===== src/rtl/synth_pkg.sv =====
// Shared types and constants for the note bus controllers.
// Pure declarations; no logic, no latency.
package synth_pkg;

    localparam int NNOTES_DEF = 5;

    typedef enum logic [1:0] {
        IDLE = 2'd0,
        PLAY = 2'd1,
        GAP  = 2'd2
    } seq_state_t;

    localparam logic [NNOTES_DEF-1:0] ENN_ALL_OFF = '1;

endpackage


===== src/rtl/step_timer.sv =====
// Down-counter timing one PLAY or GAP phase; done pulses for one cycle at expiry.
// done is combinational from the count; load wins over expiry, clr cancels a running phase.
module step_timer #(
    parameter int CW      = 3,
    parameter int PLAY_LD = 5,
    parameter int GAP_LD  = 1
) (
    input  logic clk,
    input  logic rst_n,
    input  logic load,
    input  logic sel_gap,
    input  logic clr,
    output logic done
);

    logic [CW-1:0] cnt;
    logic          run;

    assign done = run && (cnt == '0);

    always_ff @(posedge clk or negedge rst_n) begin
        if (!rst_n) begin
            cnt <= '0;
            run <= 1'b0;
        end else if (clr) begin
            run <= 1'b0;
        end else if (load) begin
            cnt <= sel_gap ? CW'(GAP_LD) : CW'(PLAY_LD);
            run <= 1'b1;
        end else if (done) begin
            run <= 1'b0;
        end else if (run) begin
            cnt <= cnt - 1'b1;
        end
    end

endmodule


===== src/rtl/note_step_sequencer.sv =====
// Step sequencer sharing the active-low note bus between manual keys and pattern playback.
// All outputs registered (1 cycle); stop aborts on the next edge and outranks start/advance.
module note_step_sequencer
    import synth_pkg::*;
#(
    parameter int NNOTES   = NNOTES_DEF,
    parameter int NSTEPS   = 16,
    parameter int STEP_CYC = 4000000,
    parameter int GAP_CYC  = 400000
) (
    input  logic                      clk,
    input  logic                      rst_n,
    input  logic                      start,
    input  logic                      stop,
    input  logic                      loop,
    input  logic [$clog2(NSTEPS)-1:0] len,
    input  logic [NNOTES-1:0]         manual_enn,
    input  logic                      wr_en,
    input  logic [$clog2(NSTEPS)-1:0] wr_addr,
    input  logic [NNOTES-1:0]         wr_data,
    output logic [NNOTES-1:0]         note_enn,
    output logic                      busy,
    output logic [$clog2(NSTEPS)-1:0] step_idx,
    output logic                      step_pulse
);

    localparam int  SW       = $clog2(NSTEPS);
    localparam int  CW       = $clog2(STEP_CYC);
    localparam bit  HAS_GAP  = (GAP_CYC > 0);
    localparam int  PLAY_LD  = STEP_CYC - GAP_CYC - 1;
    localparam int  GAP_LD   = HAS_GAP ? GAP_CYC - 1 : 0;

    seq_state_t        state;
    logic [NNOTES-1:0] pattern [NSTEPS];

    logic          done;
    logic          go;
    logic          to_gap;
    logic          to_idle;
    logic          abort;
    logic [SW-1:0] go_idx;

    // Decide this edge's transition; go covers every PLAY entry (start, advance, wrap).
    always_comb begin
        go      = 1'b0;
        to_gap  = 1'b0;
        to_idle = 1'b0;
        abort   = 1'b0;
        go_idx  = '0;
        case (state)
            IDLE: begin
                go = start && !stop;
            end
            PLAY, GAP: begin
                if (stop) begin
                    abort = 1'b1;
                end else if (done) begin
                    if (HAS_GAP && state == PLAY) begin
                        to_gap = 1'b1;
                    end else if (step_idx < len) begin
                        go     = 1'b1;
                        go_idx = step_idx + 1'b1;
                    end else if (loop) begin
                        go = 1'b1;
                    end else begin
                        to_idle = 1'b1;
                    end
                end
            end
            default: abort = 1'b1;
        endcase
    end

    step_timer #(
        .CW      (CW),
        .PLAY_LD (PLAY_LD),
        .GAP_LD  (GAP_LD)
    ) u_timer (
        .clk     (clk),
        .rst_n   (rst_n),
        .load    (go || to_gap),
        .sel_gap (to_gap),
        .clr     (abort || to_idle),
        .done    (done)
    );

    // The mask is read before this edge's write lands, so a same-edge write plays the old value.
    always_ff @(posedge clk or negedge rst_n) begin
        if (!rst_n) begin
            state      <= IDLE;
            note_enn   <= '1;
            busy       <= 1'b0;
            step_idx   <= '0;
            step_pulse <= 1'b0;
            for (int i = 0; i < NSTEPS; i++) begin
                pattern[i] <= '0;
            end
        end else begin
            step_pulse <= go;
            if (go) begin
                state    <= PLAY;
                step_idx <= go_idx;
                note_enn <= ~pattern[go_idx];
                busy     <= 1'b1;
            end else if (to_gap) begin
                state    <= GAP;
                note_enn <= '1;
            end else if (abort || to_idle) begin
                state    <= IDLE;
                note_enn <= '1;
                busy     <= 1'b0;
            end else if (state == IDLE) begin
                note_enn <= manual_enn;
            end
            if (wr_en) begin
                pattern[wr_addr] <= wr_data;
            end
        end
    end

endmodule

===== config.mk =====
export PLATFORM = ihp-sg13g2
export DESIGN_NAME = note_step_sequencer
export DESIGN_NICKNAME = d
export VERILOG_FILES = /design/src/rtl/synth_pkg.sv /design/src/rtl/step_timer.sv /design/src/rtl/note_step_sequencer.sv
export SDC_FILE = /design/constraint.sdc
export NUM_CORES = 1
export LEC_CHECK = 0
export ABC_CLOCK_PERIOD_IN_PS = 4650
export BUFFER_PORTS_ARGS = -buffer_cell sg13g2_buf_2
export CORE_UTILIZATION = 60
export CTS_CLUSTER_DIAMETER = 200
export DETAILED_ROUTE_END_ITERATION = 6
export GPL_TIMING_DRIVEN = 0
export PLACE_DENSITY = 0.92
export SYNTH_ARGS = -nofsm -noshare
export SYNTH_HDL_FRONTEND = slang
export SYNTH_SLANG_ARGS = --single-unit

===== constraint.sdc =====
create_clock -name clk -period 4.65 [get_ports clk]
set_input_delay 0.465 -clock clk [delete_from_list [all_inputs] [get_ports clk]]
set_output_delay 0.465 -clock clk [all_outputs]
set_load 0.005 [all_outputs]

; Word-level counts from Yosys, hierarchy flattened
; Cells that the tools add are included.
[classes]
reduce_logical = 16
n_eq_ne = 4
n_mul = 0
n_addsub = 2
n_shift = 0
n_mux = 46
div = 0
order_cmp = 4
bitwise = 4
[ops]
columns = operator, n
row1 = 22-bit two-way mux, 4
row2 = 80-bit bitwise mux, 1
row3 = 5-bit two-way mux, 7
row4 = 22-bit zero test, 1
row5 = 1-bit two-way mux, 22
row6 = 22-bit by 1-bit subtractor with 22-bit output (second input constant), 1
row7 = 5-bit binary-select mux with 4-bit select, 1
row8 = 5-bit demux with 4-bit select, 1
row9 = 4-bit two-way mux, 5
row10 = 5-bit greater-or-equal comparator (second input constant), 2
row11 = 4-bit inverter with 5-bit output, 2
row12 = 2-bit two-way mux, 3
row13 = 3-bit nonzero test, 2
row14 = 5-bit by 1-bit less-than comparator with 1-bit output (second input constant), 1
row15 = 5-bit inverter, 1
row16 = 4-bit by 1-bit adder with 4-bit output (second input constant), 1
row17 = 4-bit less-than comparator, 1
row18 = 1-bit one-hot mux with 2 select lines, 2
row19 = 2-bit nonzero test, 2
row20 = 4-bit nonzero test, 1
row21 = 1-bit logical AND, 3
row22 = 3-bit AND reduction, 1
row23 = 2-bit by 1-bit equality test with 1-bit output (second input constant), 1
row24 = 2-bit equality test (second input constant), 1
row25 = other kinds (8), 9
[totals]
inputBits = 24
wordCells = 99
output_inout_bits = 11
mem_count = 0
regBits = 116
ramBits = 0
romBits = 0
latchBits = 0

; Depth between registers and ports, before layout
; Gate-level depths: netlist of run 1.
[logic_depth]
word_depth = 12
depth_mapped = 14
ltp_nobuf = 9

; Cells and area by module
; Synthesis of run 1 repeated with hierarchy kept, for this count alone.
[hier_totals]
hier_cells = 674
hier_area_um2 = 11597.5
[modules_own_cells]
columns = mod, seq_area_each_um2, n_inst, cells_per_inst, area_per_inst_um2
row1 = note_step_sequencer, 4556.0, 1, 517, 9171.7
row2 = step_timer, 1126.7, 1, 157, 2425.8

; Worst setup path before layout of run 1
; No wires, ideal clock.
[synth_timing]
path_type = input to register
startpoint = input port len[2]
endpoint = register u_timer.cnt[21]
arrival_time_ns = 1.538
setup_ns = 0.119
n_path_buf = 2
required_time_ns = 4.531
setup_slack_ns = 2.993
cell_stages = 11
path_cell_list = nand3b_1 -> a22oi_1 -> a221oi_1 -> buf_4 -> a221oi_1 -> a21o_2 -> o21ai_1 -> buf_8 -> inv_8 -> nand2_2 -> a21o_1
[synth_between]
elab_chain_len = 9
word_cells_on_any_way = 18
cone_classes = order compare (1) / eq/ne (1) / mux (11) / bitwise (1) / reduce/logical (4)
[synth_lines]
columns = element, line_no
row1 = "start, declared", note_step_sequencer.sv:16  ; input logic [$clog2(NSTEPS)-1:0] len,
row2 = 4-bit less-than comparator (*), note_step_sequencer.sv:60  ; end else if (step_idx < len) begin
row3 = 1-bit two-way mux, note_step_sequencer.sv:60
row4 = 1-bit two-way mux, note_step_sequencer.sv:58  ; if (HAS_GAP && state == PLAY) begin
row5 = 1-bit two-way mux, note_step_sequencer.sv:57  ; end else if (done) begin
row6 = 1-bit two-way mux, note_step_sequencer.sv:55  ; if (stop) begin
row7 = 1-bit one-hot mux with 2 select lines or 1-bit two-way mux (tied branches), note_step_sequencer.sv:50  ; case (state)
row8 = 1-bit logical OR (on tied branches), "note_step_sequencer.sv:81, note_step_sequencer.sv:83"
row9 = "2-bit by 1-bit != test with 1-bit output (no line), or another cell as far along", --
row10 = 3-bit AND reduction (no line), --
row11 = "end signal, assigned", step_timer.sv:28  ; cnt <= sel_gap ? CW'(GAP_LD) : CW'(PLAY_LD);
row12 = "end signal, assigned", step_timer.sv:33  ; cnt <= cnt - 1'b1;
row13 = "end, declared", step_timer.sv:16  ; logic [CW-1:0] cnt;
; Mark *: on every way between the ends. The rest lies on a longest branch, timed or not.
; A chain may end at the register's enable or synchronous reset.

; Final worst setup path of run 1
[layout_timing]
startpoint = register step_idx[1]
endpoint = register u_timer.cnt[14]
[layout_between]
elab_chain_len = 9
word_cells_on_any_way = 18
cone_classes = order compare (1) / eq/ne (1) / mux (11) / bitwise (1) / reduce/logical (4)
[layout_lines]
columns = element, line_no
row1 = "start, declared", note_step_sequencer.sv:23  ; output logic [$clog2(NSTEPS)-1:0] step_idx,
row2 = "start signal, assigned", note_step_sequencer.sv:102  ; step_idx <= go_idx;
row3 = 4-bit less-than comparator (*), note_step_sequencer.sv:60
row4 = 1-bit two-way mux, note_step_sequencer.sv:60
row5 = 1-bit two-way mux, note_step_sequencer.sv:58
row6 = 1-bit two-way mux, note_step_sequencer.sv:57
row7 = 1-bit two-way mux, note_step_sequencer.sv:55
row8 = 1-bit one-hot mux with 2 select lines or 1-bit two-way mux (tied branches), note_step_sequencer.sv:50
row9 = 1-bit logical OR (on tied branches), "note_step_sequencer.sv:81, note_step_sequencer.sv:83"
row10 = "2-bit by 1-bit != test with 1-bit output (no line), or another cell as far along", --
row11 = 3-bit AND reduction (no line), --
; Marked as above.

==> out/results.ini, run 1 <==
[yosys]
syn_nets = 619
synth_top_cell_area_share_pct = 51.5
synth.area.mux_share_pct = 15.8
ys_top_cells_by_count = 116 x dfrbpq_1, 96 x mux2_1, 53 x o21ai_1
synth_compound_area_share_pct = 11.6
yosys-top-cells-area = dfrbpq_1 51%, mux2_1 16%, o21ai_1 4.4%
synth.avg_cell_area_um2 = 18.6
yosys.area_share.simple_pct = 15.1
synthMostInstantiatedCell = dfrbpq_1
synth_comb_area_leader = multiplexers
synthCells = 595
ys_types = 38
yosysWarnings = 1
ys_seq_elements = 116
synth_ff_type = dfrbpq_1
synthXorXnorAreaFrac_pct = 0.920
post_synth_instance_area_um2 = 11000
synth_top_area_cell = dfrbpq_1
ys_seq_area_share_pct = 51.5

[route]
drt_iter0_markers = 361
vias_per_cell = 7.29
dr_total_vias = 5317
wire_per_inst_um = 31.9
route.detailed.drc = 0
antenna_left = 0
drt_wl_total_mm = 23.2
first_pass_iters = 4

[clock_network]
postCtsHoldBufs = 0
cts-root-buf = buf_4
clock_latency_ps = 430
clk_pin_slew_ps = 40
clk_path_buf_depth = 3
cts_resized = 0
h-tree-depth = 5
cts_tree = built
cts_setup_buffers = 0
cts_made_buffers = 49
cts_sinks = 116

[global_routing]
grt_max_degree = 17
grt_pass1_vias = 5290
gr-total-overflow = 0
grt_antenna_before_repair = 0
grt_pass1_wl_mm = 36.6
track_usage_pct = 11.1

[run_status]
violations = max-fanout violations
outcome = finished, violations left

[floorplanning]
rows = 35
die-area_um2 = 29100
die_y_um = 171
die_w_um = 171
nWellTaps = 0
ios = 35
coreArea_um2 = 17900
start_util_pct = 61.7

[worst_hold_path]
worstHoldPathType = input port to register

[sta]
setup_viol = 0
hold_viol_final = 0
rsz0062_at_grt = no
worst_slack_ps = 2410
period_needed_ps = 2240
fin_crit_sh_pct = 48.1
worstMarginPinSlew_ps = 579
max_slew_margin_pct = 76.9
drv_fanout = 1
hold_slack_ps = 288
fin_setup_tns_ps = 0
max_freq_mhz = 447
fin_skew_ps = 15.7
drv_slew = 0

[pwr]
ir_worst_vdd_mv = 3.12
finalPower_w = 0.00299
netSwitchingFraction_pct = 21.0
clockPowerShare_pct = 27.9
comb_power_share_pct = 14.7
pwr_density_cell_nw_per_um2 = 239
p_leak_nw = 435
p_switching_w = 0.000627
power_frac_seq_pct = 57.4
p_int_w = 0.00236

[placed_design]
hpwl_mm = 17.0
port_buffers = 27
pre_cts_ws_ps = 2460
routabilityCongestion = 0.505

[cells_and_area]
antennaDiodeCount = 0
syn2layout_area_growth_pct = 13.6
final_nets = 743
drive_gt1_share_pct = 14.8

[setup_path]
endpoint_kind = register
crit_path_max_fanout = 8
cp.arrival_ps = 2540
startpoint_type = register
timing_worst_setup_path_type = register to register
required_ps = 4950

[job]
max_cap_viol_count = 0

[per-layer routing]
metal | global-route usage, % | vias up | wire length [um] | share of wire (%)
Metal1 | - | 2462 | - | -
Metal2 | 28.6 | 2531 | 11700 | 50
Metal3 | 16.0 | 318 | 9510 | 41
Metal4 | 1.23 | 6 | 1990 | 8.6
Metal5 | 0 | - | 66 | 0.28
[layout make-up]
type / instances / area [um2]
Sequential cell: 116 / 5680
Fill cell: 740 / 5370
Timing Repair Buffer: 73 / 579
Multi-Input combinational cell: 416 / 4800
Buffer: 40 / 423
Inverter: 23 / 140
Clock inverter: 12 / 65.3
Clock buffer: 49 / 856
[per-stage QoR]
step / std cells / utilization [%] / area [um2]
2_1_floorplan: 595 / - / 11000
3_3_place_gp: 622 / 63.0 / 11300
3_5_place_dp: 668 / 64.9 / 11600
4_1_cts: 729 / 70.0 / 12500
5_1_grt: 729 / 70.0 / 12500
6_report: 729 / 70.0 / 12500
[registers in the layout, indices dropped and copies added, names as in the netlist]
signal and count:
step_pulse 1, busy 1, note_enn 5, pattern 80, u_timer.cnt 22, u_timer.run 1
state 2, step_idx 4
[power by group through the flow]
stage | Clock, W | Combinational (W) | Sequential (W)
final | 0.000836 | 0.000440 | 0.00172
after global placement | 0 | 0.000395 | 0.00172
after global routing | 0.000888 | 0.000478 | 0.00173
after floorplan | 0 | 0.000310 | 0.00169
after CTS | 0.000832 | 0.000435 | 0.00171
after detailed placement | 0 | 0.000429 | 0.00172
[cells in the final DEF (no fill, tap or decap), types with 20 or more instances in the layout]
cell,instances
a22oi_1,20
nor2b_1,21
nand3_1,23
a21oi_1,36
mux2_1,96
buf_8,20
nor2_1,33
buf_4,41
buf_1,69
nand2_1,37
dfrbpq_1,116
buf_2,32
inv_1,33
o21ai_1,53
[worst max-delay path, stage by stage (launching register included)]
cell      delay, ps
dfrbpq_1        190
buf_8            80
buf_1           160
or2_1           160
buf_8            90
o21ai_1         100
a221oi_1         60
buf_4           110
o21ai_1         120
and3_1          150
buf_4            90
buf_1           180
o21ai_1         110
buf_8           100
buf_1           200
o21ai_1         150
nand2_1          80
[cells by family (layout without fill, tap and decap cells)]
| kind of cell | Yosys count | after routing |
|---|---|---|
| flops | 116 | 116 |
| simple gates | 184 | 184 |
| xor+xnor | 7 | 7 |
| buf+inv | 63 | 197 |
| compound gates | 129 | 129 |
| mux | 96 | 96 |
[path summary, 6_finish.rpt]
path                                         to  slack [ps]  cells past startpoint             from
worst max register to register  u_timer.cnt[14]        2410                     16      step_idx[1]
worst max-delay path            u_timer.cnt[14]        2410                     16      step_idx[1]
worst min-delay path                note_enn[2]         290                      4    manual_enn[2]
worst min register to register  u_timer.cnt[11]         290                      1  u_timer.cnt[11]
min in group asynchronous           u_timer.run         450                      2            rst_n
max in group asynchronous           pattern[54]        3440                      5            rst_n
No activity file was read; power rests on OpenSTA's default activity.
==> run 2: changes to the inputs <==
--- a/config.mk
+++ b/config.mk
@@ -5,7 +5,7 @@
 export SDC_FILE = /design/constraint.sdc
 export NUM_CORES = 1
 export LEC_CHECK = 0
-export ABC_CLOCK_PERIOD_IN_PS = 4650
+export ABC_CLOCK_PERIOD_IN_PS = 2200
 export BUFFER_PORTS_ARGS = -buffer_cell sg13g2_buf_2
 export CORE_UTILIZATION = 60
 export CTS_CLUSTER_DIAMETER = 200
==> constraint.sdc (replaced) <==
create_clock -name clk -period 2.2 [get_ports clk]
set_input_delay 0.22 -clock clk [delete_from_list [all_inputs] [get_ports clk]]
set_output_delay 0.22 -clock clk [all_outputs]
set_load 0.005 [all_outputs]
==> run 2 against run 1 <==
The run still ends with max-fanout violations unresolved. Critical path depth fell by 3. Worst setup slack got worse by 2400 ps. Total power rose by 110%. Global-route usage did not move. Via count fell by 0.19%. Die area did not move. Design area rose by 0.49%. Flip-flop and latch count did not move. Critical path type unchanged. Highest routed layer unchanged.
==> out/results.ini, run 2 (synthesis results as in run 1) <==
[cells_and_area]
largest_reg_flops = 80  ; unchanged
syn2layout_area_growth_pct = 14.1
mostFrequentLayoutCells = 116 x dfrbpq_1, 96 x mux2_1, 66 x buf_1
antennaDiodeCount = 0  ; unchanged
utilization_pct = 70.4  ; +0.34 points
mostFrequentLayoutCell = dfrbpq_1
final_nets = 745  ; +0.27%
largestRegisters = pattern: 80 flops, u_timer.cnt: 22 flops, note_enn: 5 flops
largest_register = pattern
drive_gt1_share_pct = 15.5  ; +0.64 points
fillCellCount = 736  ; -0.54%

[route]
antenna_left = 0  ; unchanged
drt_iter0_markers = 336  ; -6.9%
first_pass_iters = 5  ; +1
drt_wl_total_mm = 23.3  ; +0.31%
vias_per_cell = 7.26  ; -0.46%
wire_per_inst_um = 31.9  ; about the same
dr_total_vias = 5307  ; -0.19%
route.detailed.drc = 0  ; unchanged

[global_routing]
grt_pass1_wl_mm = 36.6  ; unchanged
grt_pass1_vias = 5290  ; unchanged
track_usage_pct = 11.1  ; unchanged
gr-total-overflow = 0  ; unchanged
grt_max_degree = 17  ; unchanged
grt_antenna_before_repair = 0  ; unchanged

[sta]
max_slew_margin_pct = 77.9  ; +0.95 points
drv_slew = 0  ; unchanged
hold_viol_final = 0  ; unchanged
setup_viol = 0  ; unchanged
rsz0062_at_grt = no
period_needed_ps = 2160  ; -75.1 ps
hold_slack_ps = 49.0  ; -239 ps
max_freq_mhz = 462  ; +3.5%
drv_fanout = 1  ; unchanged
fin_setup_tns_ps = 0  ; unchanged
worstMarginPinSlew_ps = 555  ; -23.8 ps
fin_crit_sh_pct = 98.3  ; +50 points
fin_skew_ps = 15.9  ; +0.205 ps

[job]
max_cap_viol_count = 0  ; unchanged

[pwr]
pwr_density_cell_nw_per_um2 = 503  ; +110%
finalPower_w = 0.00634  ; +110%
netSwitchingFraction_pct = 21.0  ; +0.023 points
p_switching_w = 0.00133  ; +110%
power_frac_seq_pct = 57.3  ; about the same
comb_power_share_pct = 14.8  ; about the same
p_int_w = 0.00501  ; +110%
ir_worst_vdd_mv = 6.48  ; +110%
p_leak_nw = 432  ; -0.51%
clockPowerShare_pct = 27.9  ; about the same

[floorplanning]
die_w_um = 171  ; unchanged
rows = 35  ; unchanged
die-area_um2 = 29100  ; unchanged
nWellTaps = 0  ; unchanged
die_y_um = 171  ; unchanged
start_util_pct = 61.7  ; unchanged
coreArea_um2 = 17900  ; unchanged
ios = 35  ; unchanged

[clock_network]
cts_setup_buffers = 0  ; unchanged
cts_tree = built
h-tree-depth = 5  ; unchanged
cts-root-buf = buf_4
clk_path_buf_depth = 3  ; unchanged
clock_latency_ps = 430  ; about the same
cts_made_buffers = 49  ; unchanged
clk_pin_slew_ps = 40  ; about the same
cts_sinks = 116  ; unchanged

[setup_path]
worstReg2RegEnd = note_enn[2]
startpoint_type = register
endpoint_kind = register
cp.arrival_ps = 2460  ; -80 ps
cpLargestDelayFamily = buffers and inverters
r2r-start = step_idx[2]
path_cells = buf_2 -> buf_1 -> a22oi_1 -> a221oi_1 -> buf_4 -> buf_1 -> or4_1 -> buf_4 -> buf_1 -> or2_1 -> nand3b_1 -> a22oi_1 -> a22oi_1
crit_slowest_cell = dfrbpq_1
r2r_slack_ps = 40  ; -2370 ps
cp.buffers_inverters = 6  ; -2
rr_worst_depth = 13  ; -3
timing_worst_setup_path_type = register to register
cpPeakStageDelay_ps = 220  ; +20 ps
crit_path_max_fanout = 8  ; unchanged
required_ps = 2500  ; -2450 ps

[run_status]
violations = max-fanout violations
outcome = finished, violations left

[worst_hold_path]
worstHoldPathType = input port to register
holdPathEnd = note_enn[0]
min-delay-start = manual_enn[0]
hold_path_depth = 3  ; -1

[placed_design]
hpwl_mm = 17.0  ; unchanged
port_buffers = 27  ; unchanged
routabilityCongestion = 0.505  ; unchanged

-- run 2: changes by cell type in the layout (fill, tap and decap cells not counted), sizes merged --
cell and delta:
dlygate4sd3 +2
-- run 2: how the worst max path moves through the flow --
| stage | cells after the start | endpoint | startpoint | slack [ps] |
|---|---|---|---|---|
| after detailed placement | 16 | u_timer.cnt[14] | step_idx[1] | 20 |
| after global placement | 1 | u_timer.cnt[21] | rst_n | 390 |
| after floorplan | 13 | u_timer.cnt[21] | step_idx[1] | 630 |
| after global routing | 13 | note_enn[2] | step_idx[2] | 20 |
| final | 13 | note_enn[2] | step_idx[2] | 40 |
| after CTS | 16 | u_timer.cnt[14] | step_idx[1] | 60 |
-- run 2: power by group through the flow --
stage,Clock [W],Sequential (W),Combinational (W)
floorplan,0,0.00358,0.000655
global placement,0,0.00363,0.000836
detailed placement,0,0.00365,0.000906
CTS,0.00176,0.00362,0.000920
global route,0.00188,0.00366,0.00102
finish,0.00177,0.00363,0.000937
-- run 2: layer usage --
metal / global-route usage [%] / vias up / wire length (um)
Metal1: - / 2465 / -
Metal2: 28.6 / 2538 / 11800
Metal5: 0 / - / 108
Metal3: 16.0 / 296 / 9530
Metal4: 1.23 / 8 / 1880
-- run 2: cell type report --
class	count	area [um2]	area share, %
flip-flops and latches	116	5680	45.1
multi-input cells	416	4820	38.2
clock buffers	49	856	6.79
repair buffers	75	622	4.94
plain buffers	40	423	3.35
inverters	23	140	1.11
clock inverters	12	65.3	0.518
-- run 2: worst register-to-register path, stage by stage (launching register included) --
cell and delay (ps):
dfrbpq_1 220, buf_2 130, buf_1 200, a22oi_1 120
a221oi_1 150, buf_4 140, buf_1 170, or4_1 150
buf_4 90, buf_1 160, or2_1 120, nand3b_1 120
a22oi_1 160, a22oi_1 110
-- run 2: through the flow --
stage | cell area, um2 | std cells | setup WS, ps
finish | 12600 | 731 | 37.1
global route | 12600 | 731 | 21.4
CTS | 12500 | 729 | 57.2
global placement | 11300 | 622 | 389
floorplan | 11000 | 595 | 634
detailed placement | 11600 | 668 | 15.1
-- run 2: timing repair --
action,CTS,global route
endpoints found under the hold margin,0,2
endpoints found under the setup margin,4,10
gates resized for setup,1,5
hold buffers,0,2
pin swaps,0,2
==> run 3: changes to the inputs <==
--- a/config.mk
+++ b/config.mk
@@ -5,13 +5,14 @@
 export SDC_FILE = /design/constraint.sdc
 export NUM_CORES = 1
 export LEC_CHECK = 0
-export ABC_CLOCK_PERIOD_IN_PS = 2200
 export BUFFER_PORTS_ARGS = -buffer_cell sg13g2_buf_2
-export CORE_UTILIZATION = 60
+export CELL_PAD_IN_SITES_DETAIL_PLACEMENT = 1
+export CELL_PAD_IN_SITES_GLOBAL_PLACEMENT = 2
+export CORE_UTILIZATION = 43
 export CTS_CLUSTER_DIAMETER = 200
 export DETAILED_ROUTE_END_ITERATION = 6
 export GPL_TIMING_DRIVEN = 0
-export PLACE_DENSITY = 0.92
+export PLACE_DENSITY = 0.93
 export SYNTH_ARGS = -nofsm -noshare
 export SYNTH_HDL_FRONTEND = slang
 export SYNTH_SLANG_ARGS = --single-unit
==> run 3 against run 2 <==
Routed wire length rose by 7.1%. Global-route usage fell by 2.3 points. Clock power rose by 72%. The flow still finishes with violations (max-fanout violations). Fmax rose by 4.5%. Design area rose by 6.1%. First-iteration DRC count rose by 11%. Worst setup slack improved by 92 ps. Highest routed layer is now Metal4. Clock-buffer cell count did not move.
==> out/results.ini, run 3 (synthesis results as in run 1) <==
[global_routing]
track_usage_pct = 8.85  ; -2.3 points
grt_max_degree = 17  ; unchanged
grt_antenna_before_repair = 0  ; unchanged
gr-total-overflow = 0  ; unchanged
grt_pass1_vias = 5471  ; +3.4%
grt_pass1_wl_mm = 38.8  ; +6.0%

[pwr]
ir_worst_vdd_mv = 14.4  ; +120%
p_int_w = 0.00612  ; +22%
clockPowerShare_pct = 39.7  ; +12 points
power_frac_seq_pct = 47.4  ; -9.9 points
comb_power_share_pct = 12.9  ; -1.9 points
p_switching_w = 0.00154  ; +16%
netSwitchingFraction_pct = 20.1  ; -0.91 points
pwr_density_cell_nw_per_um2 = 572  ; +14%
p_leak_nw = 778  ; +80%
finalPower_w = 0.00765  ; +21%

[sta]
drv_slew = 0  ; unchanged
fin_crit_sh_pct = 94.1  ; -4.2 points
hold_slack_ps = 104  ; +55.1 ps
hold_viol_final = 0  ; unchanged
period_needed_ps = 2070  ; -92.4 ps
rsz0062_at_grt = no
worst_slack_ps = 130  ; +92.4 ps
fin_skew_ps = 3.12  ; -12.8 ps
worstMarginPinSlew_ps = 588  ; +33.0 ps
max_slew_margin_pct = 76.6  ; -1.3 points
setup_viol = 0  ; unchanged
max_freq_mhz = 483  ; +4.5%
drv_fanout = 1  ; unchanged

[clock_network]
cts_tree = built
clock_latency_ps = 370  ; -60 ps
cts_made_buffers = 49  ; unchanged
postCtsHoldBufs = 0  ; unchanged
cts_sinks = 116  ; unchanged
clk_path_buf_depth = 3  ; unchanged
h-tree-depth = 5  ; unchanged
cts-root-buf = buf_8
clk_pin_slew_ps = 20  ; -20 ps

[route]
dr_total_vias = 5010  ; -5.6%
antenna_left = 0  ; unchanged
vias_per_cell = 6.75  ; -7.0%
first_pass_iters = 4  ; -1
drt_iter0_markers = 373  ; +11%
route.detailed.drc = 0  ; unchanged
wire_per_inst_um = 33.6  ; +5.5%
drt_wl_total_mm = 24.9  ; +7.1%

[job]
max_cap_viol_count = 0  ; unchanged

[cells_and_area]
mostFrequentLayoutCell = dfrbpq_1
mostFrequentLayoutCells = 115 x dfrbpq_1, 96 x mux2_1, 73 x buf_1
fillCellCount = 1616  ; +120%
stdcell_count = 742  ; +1.5%
largest_register = pattern
utilization_pct = 52.7  ; -18 points
final_nets = 756  ; +1.5%
largest_reg_flops = 80  ; unchanged
largestRegisters = pattern: 80 flops, u_timer.cnt: 22 flops, note_enn: 5 flops
drive_gt1_share_pct = 16.2  ; +0.71 points
antennaDiodeCount = 0  ; unchanged
syn2layout_area_growth_pct = 21.1

[placed_design]
port_buffers = 27  ; unchanged
dp.cells = 668  ; unchanged
hpwl_mm = 18.1  ; +6.3%
pre_cts_ws_ps = -489  ; -504 ps
routabilityCongestion = 0.492  ; -2.5%

[setup_path]
timing_worst_setup_path_type = register to register
path_cells = buf_8 -> buf_4 -> or2_1 -> buf_8 -> buf_8 -> o21ai_1 -> a221oi_1 -> buf_4 -> buf_4 -> o21ai_1 -> buf_1 -> buf_1 -> nand3_1 -> buf_4 -> buf_4 -> nor2_2 -> a22oi_1 -> a22oi_1
cp_common_cell = buf_4
endpoint_kind = register
cp.buffers_inverters = 10  ; +4
rr_worst_depth = 18  ; +5
cp.arrival_ps = 2300  ; -160 ps
startpoint_type = register
crit_path_max_fanout = 8  ; unchanged
worstReg2RegEnd = note_enn[3]
crit_slowest_cell = dfrbpq_2
cpPeakStageDelay_ps = 190  ; -30 ps
cpLargestDelayFamily = buffers and inverters
r2r_slack_ps = 130  ; +90 ps
r2r-start = step_idx[1]
required_ps = 2430  ; -70 ps

[floorplanning]
die_w_um = 195  ; +14%
rows = 42  ; +20%
ios = 35  ; unchanged
nWellTaps = 0  ; unchanged
die-area_um2 = 38100  ; +31%
die_y_um = 195  ; +14%
coreArea_um2 = 25400  ; +42%
start_util_pct = 43.5  ; -18 points

[run_status]
violations = max-fanout violations
outcome = finished, violations left

[worst_hold_path]
worstHoldPathType = input port to register
holdPathEnd = note_enn[0]
min-delay-start = manual_enn[0]
hold_path_depth = 3  ; unchanged

run 3: worst reg2reg max path, stage by stage (launching register included):
cell and delay [ps]:
dfrbpq_2 190, buf_8 70, buf_4 90, or2_1 120
buf_8 90, buf_8 80, o21ai_1 90, a221oi_1 60
buf_4 110, buf_4 90, o21ai_1 130, buf_1 100
buf_1 70, nand3_1 90, buf_4 100, buf_4 100
nor2_2 150, a22oi_1 110, a22oi_1 100
run 3: what timing repair did:
item                                    CTS  global route
cloned                                    0             0
pin swaps                                 3            10
setup buffers                             5             8
endpoints found under the setup margin   35            26
gates resized for setup                  11             9
run 3: worst max-delay path by stage:
stage,from,end,slack (ps),cells after the start
2_1_floorplan,step_idx[1],u_timer.cnt[21],630,13
3_3_place_gp,u_timer.cnt[5],note_enn[0],320,9
3_5_place_dp,step_idx[1],u_timer.cnt[13],-490,18
4_1_cts,step_idx[1],u_timer.cnt[13],20,18
5_1_grt,step_idx[2],note_enn[2],10,11
6_report,step_idx[1],note_enn[3],130,18
run 3: through the flow:
step | TNS [ps] | instance area, um2
global placement | 0 | 11300
CTS | 0 | 13300
global route | 0 | 13400
floorplan | 0 | 11000
finish | 0 | 13400
detailed placement | -7710 | 11600
run 3: area by class of cell:
type	count	area [um2]	share of cell area [%]
sequential	116	5680	42.5
multi-input combinational	416	4810	36.0
clock buffer	49	1500	11.2
timing repair buffer	86	749	5.60
buffer	40	423	3.16
inverter	23	140	1.04
clock inverter	12	65.3	0.488
run 3: power by group through the flow:
stage / Clock [W] / Sequential, W / Combinational, W
detailed placement: 0 / 0.00364 / 0.000920
finish: 0.00304 / 0.00363 / 0.000984
floorplan: 0 / 0.00358 / 0.000655
CTS: 0.00305 / 0.00363 / 0.000955
global placement: 0 / 0.00363 / 0.000856
global route: 0.00316 / 0.00366 / 0.00107
run 3: layer usage:
layer | up-vias | routed length (um) | track usage (%)
Metal1 | 2492 | - | -
Metal2 | 2430 | 13900 | 22.7
Metal3 | 88 | 10400 | 13.4
Metal5 | - | 0 | 0
Metal4 | 0 | 685 | 0.348
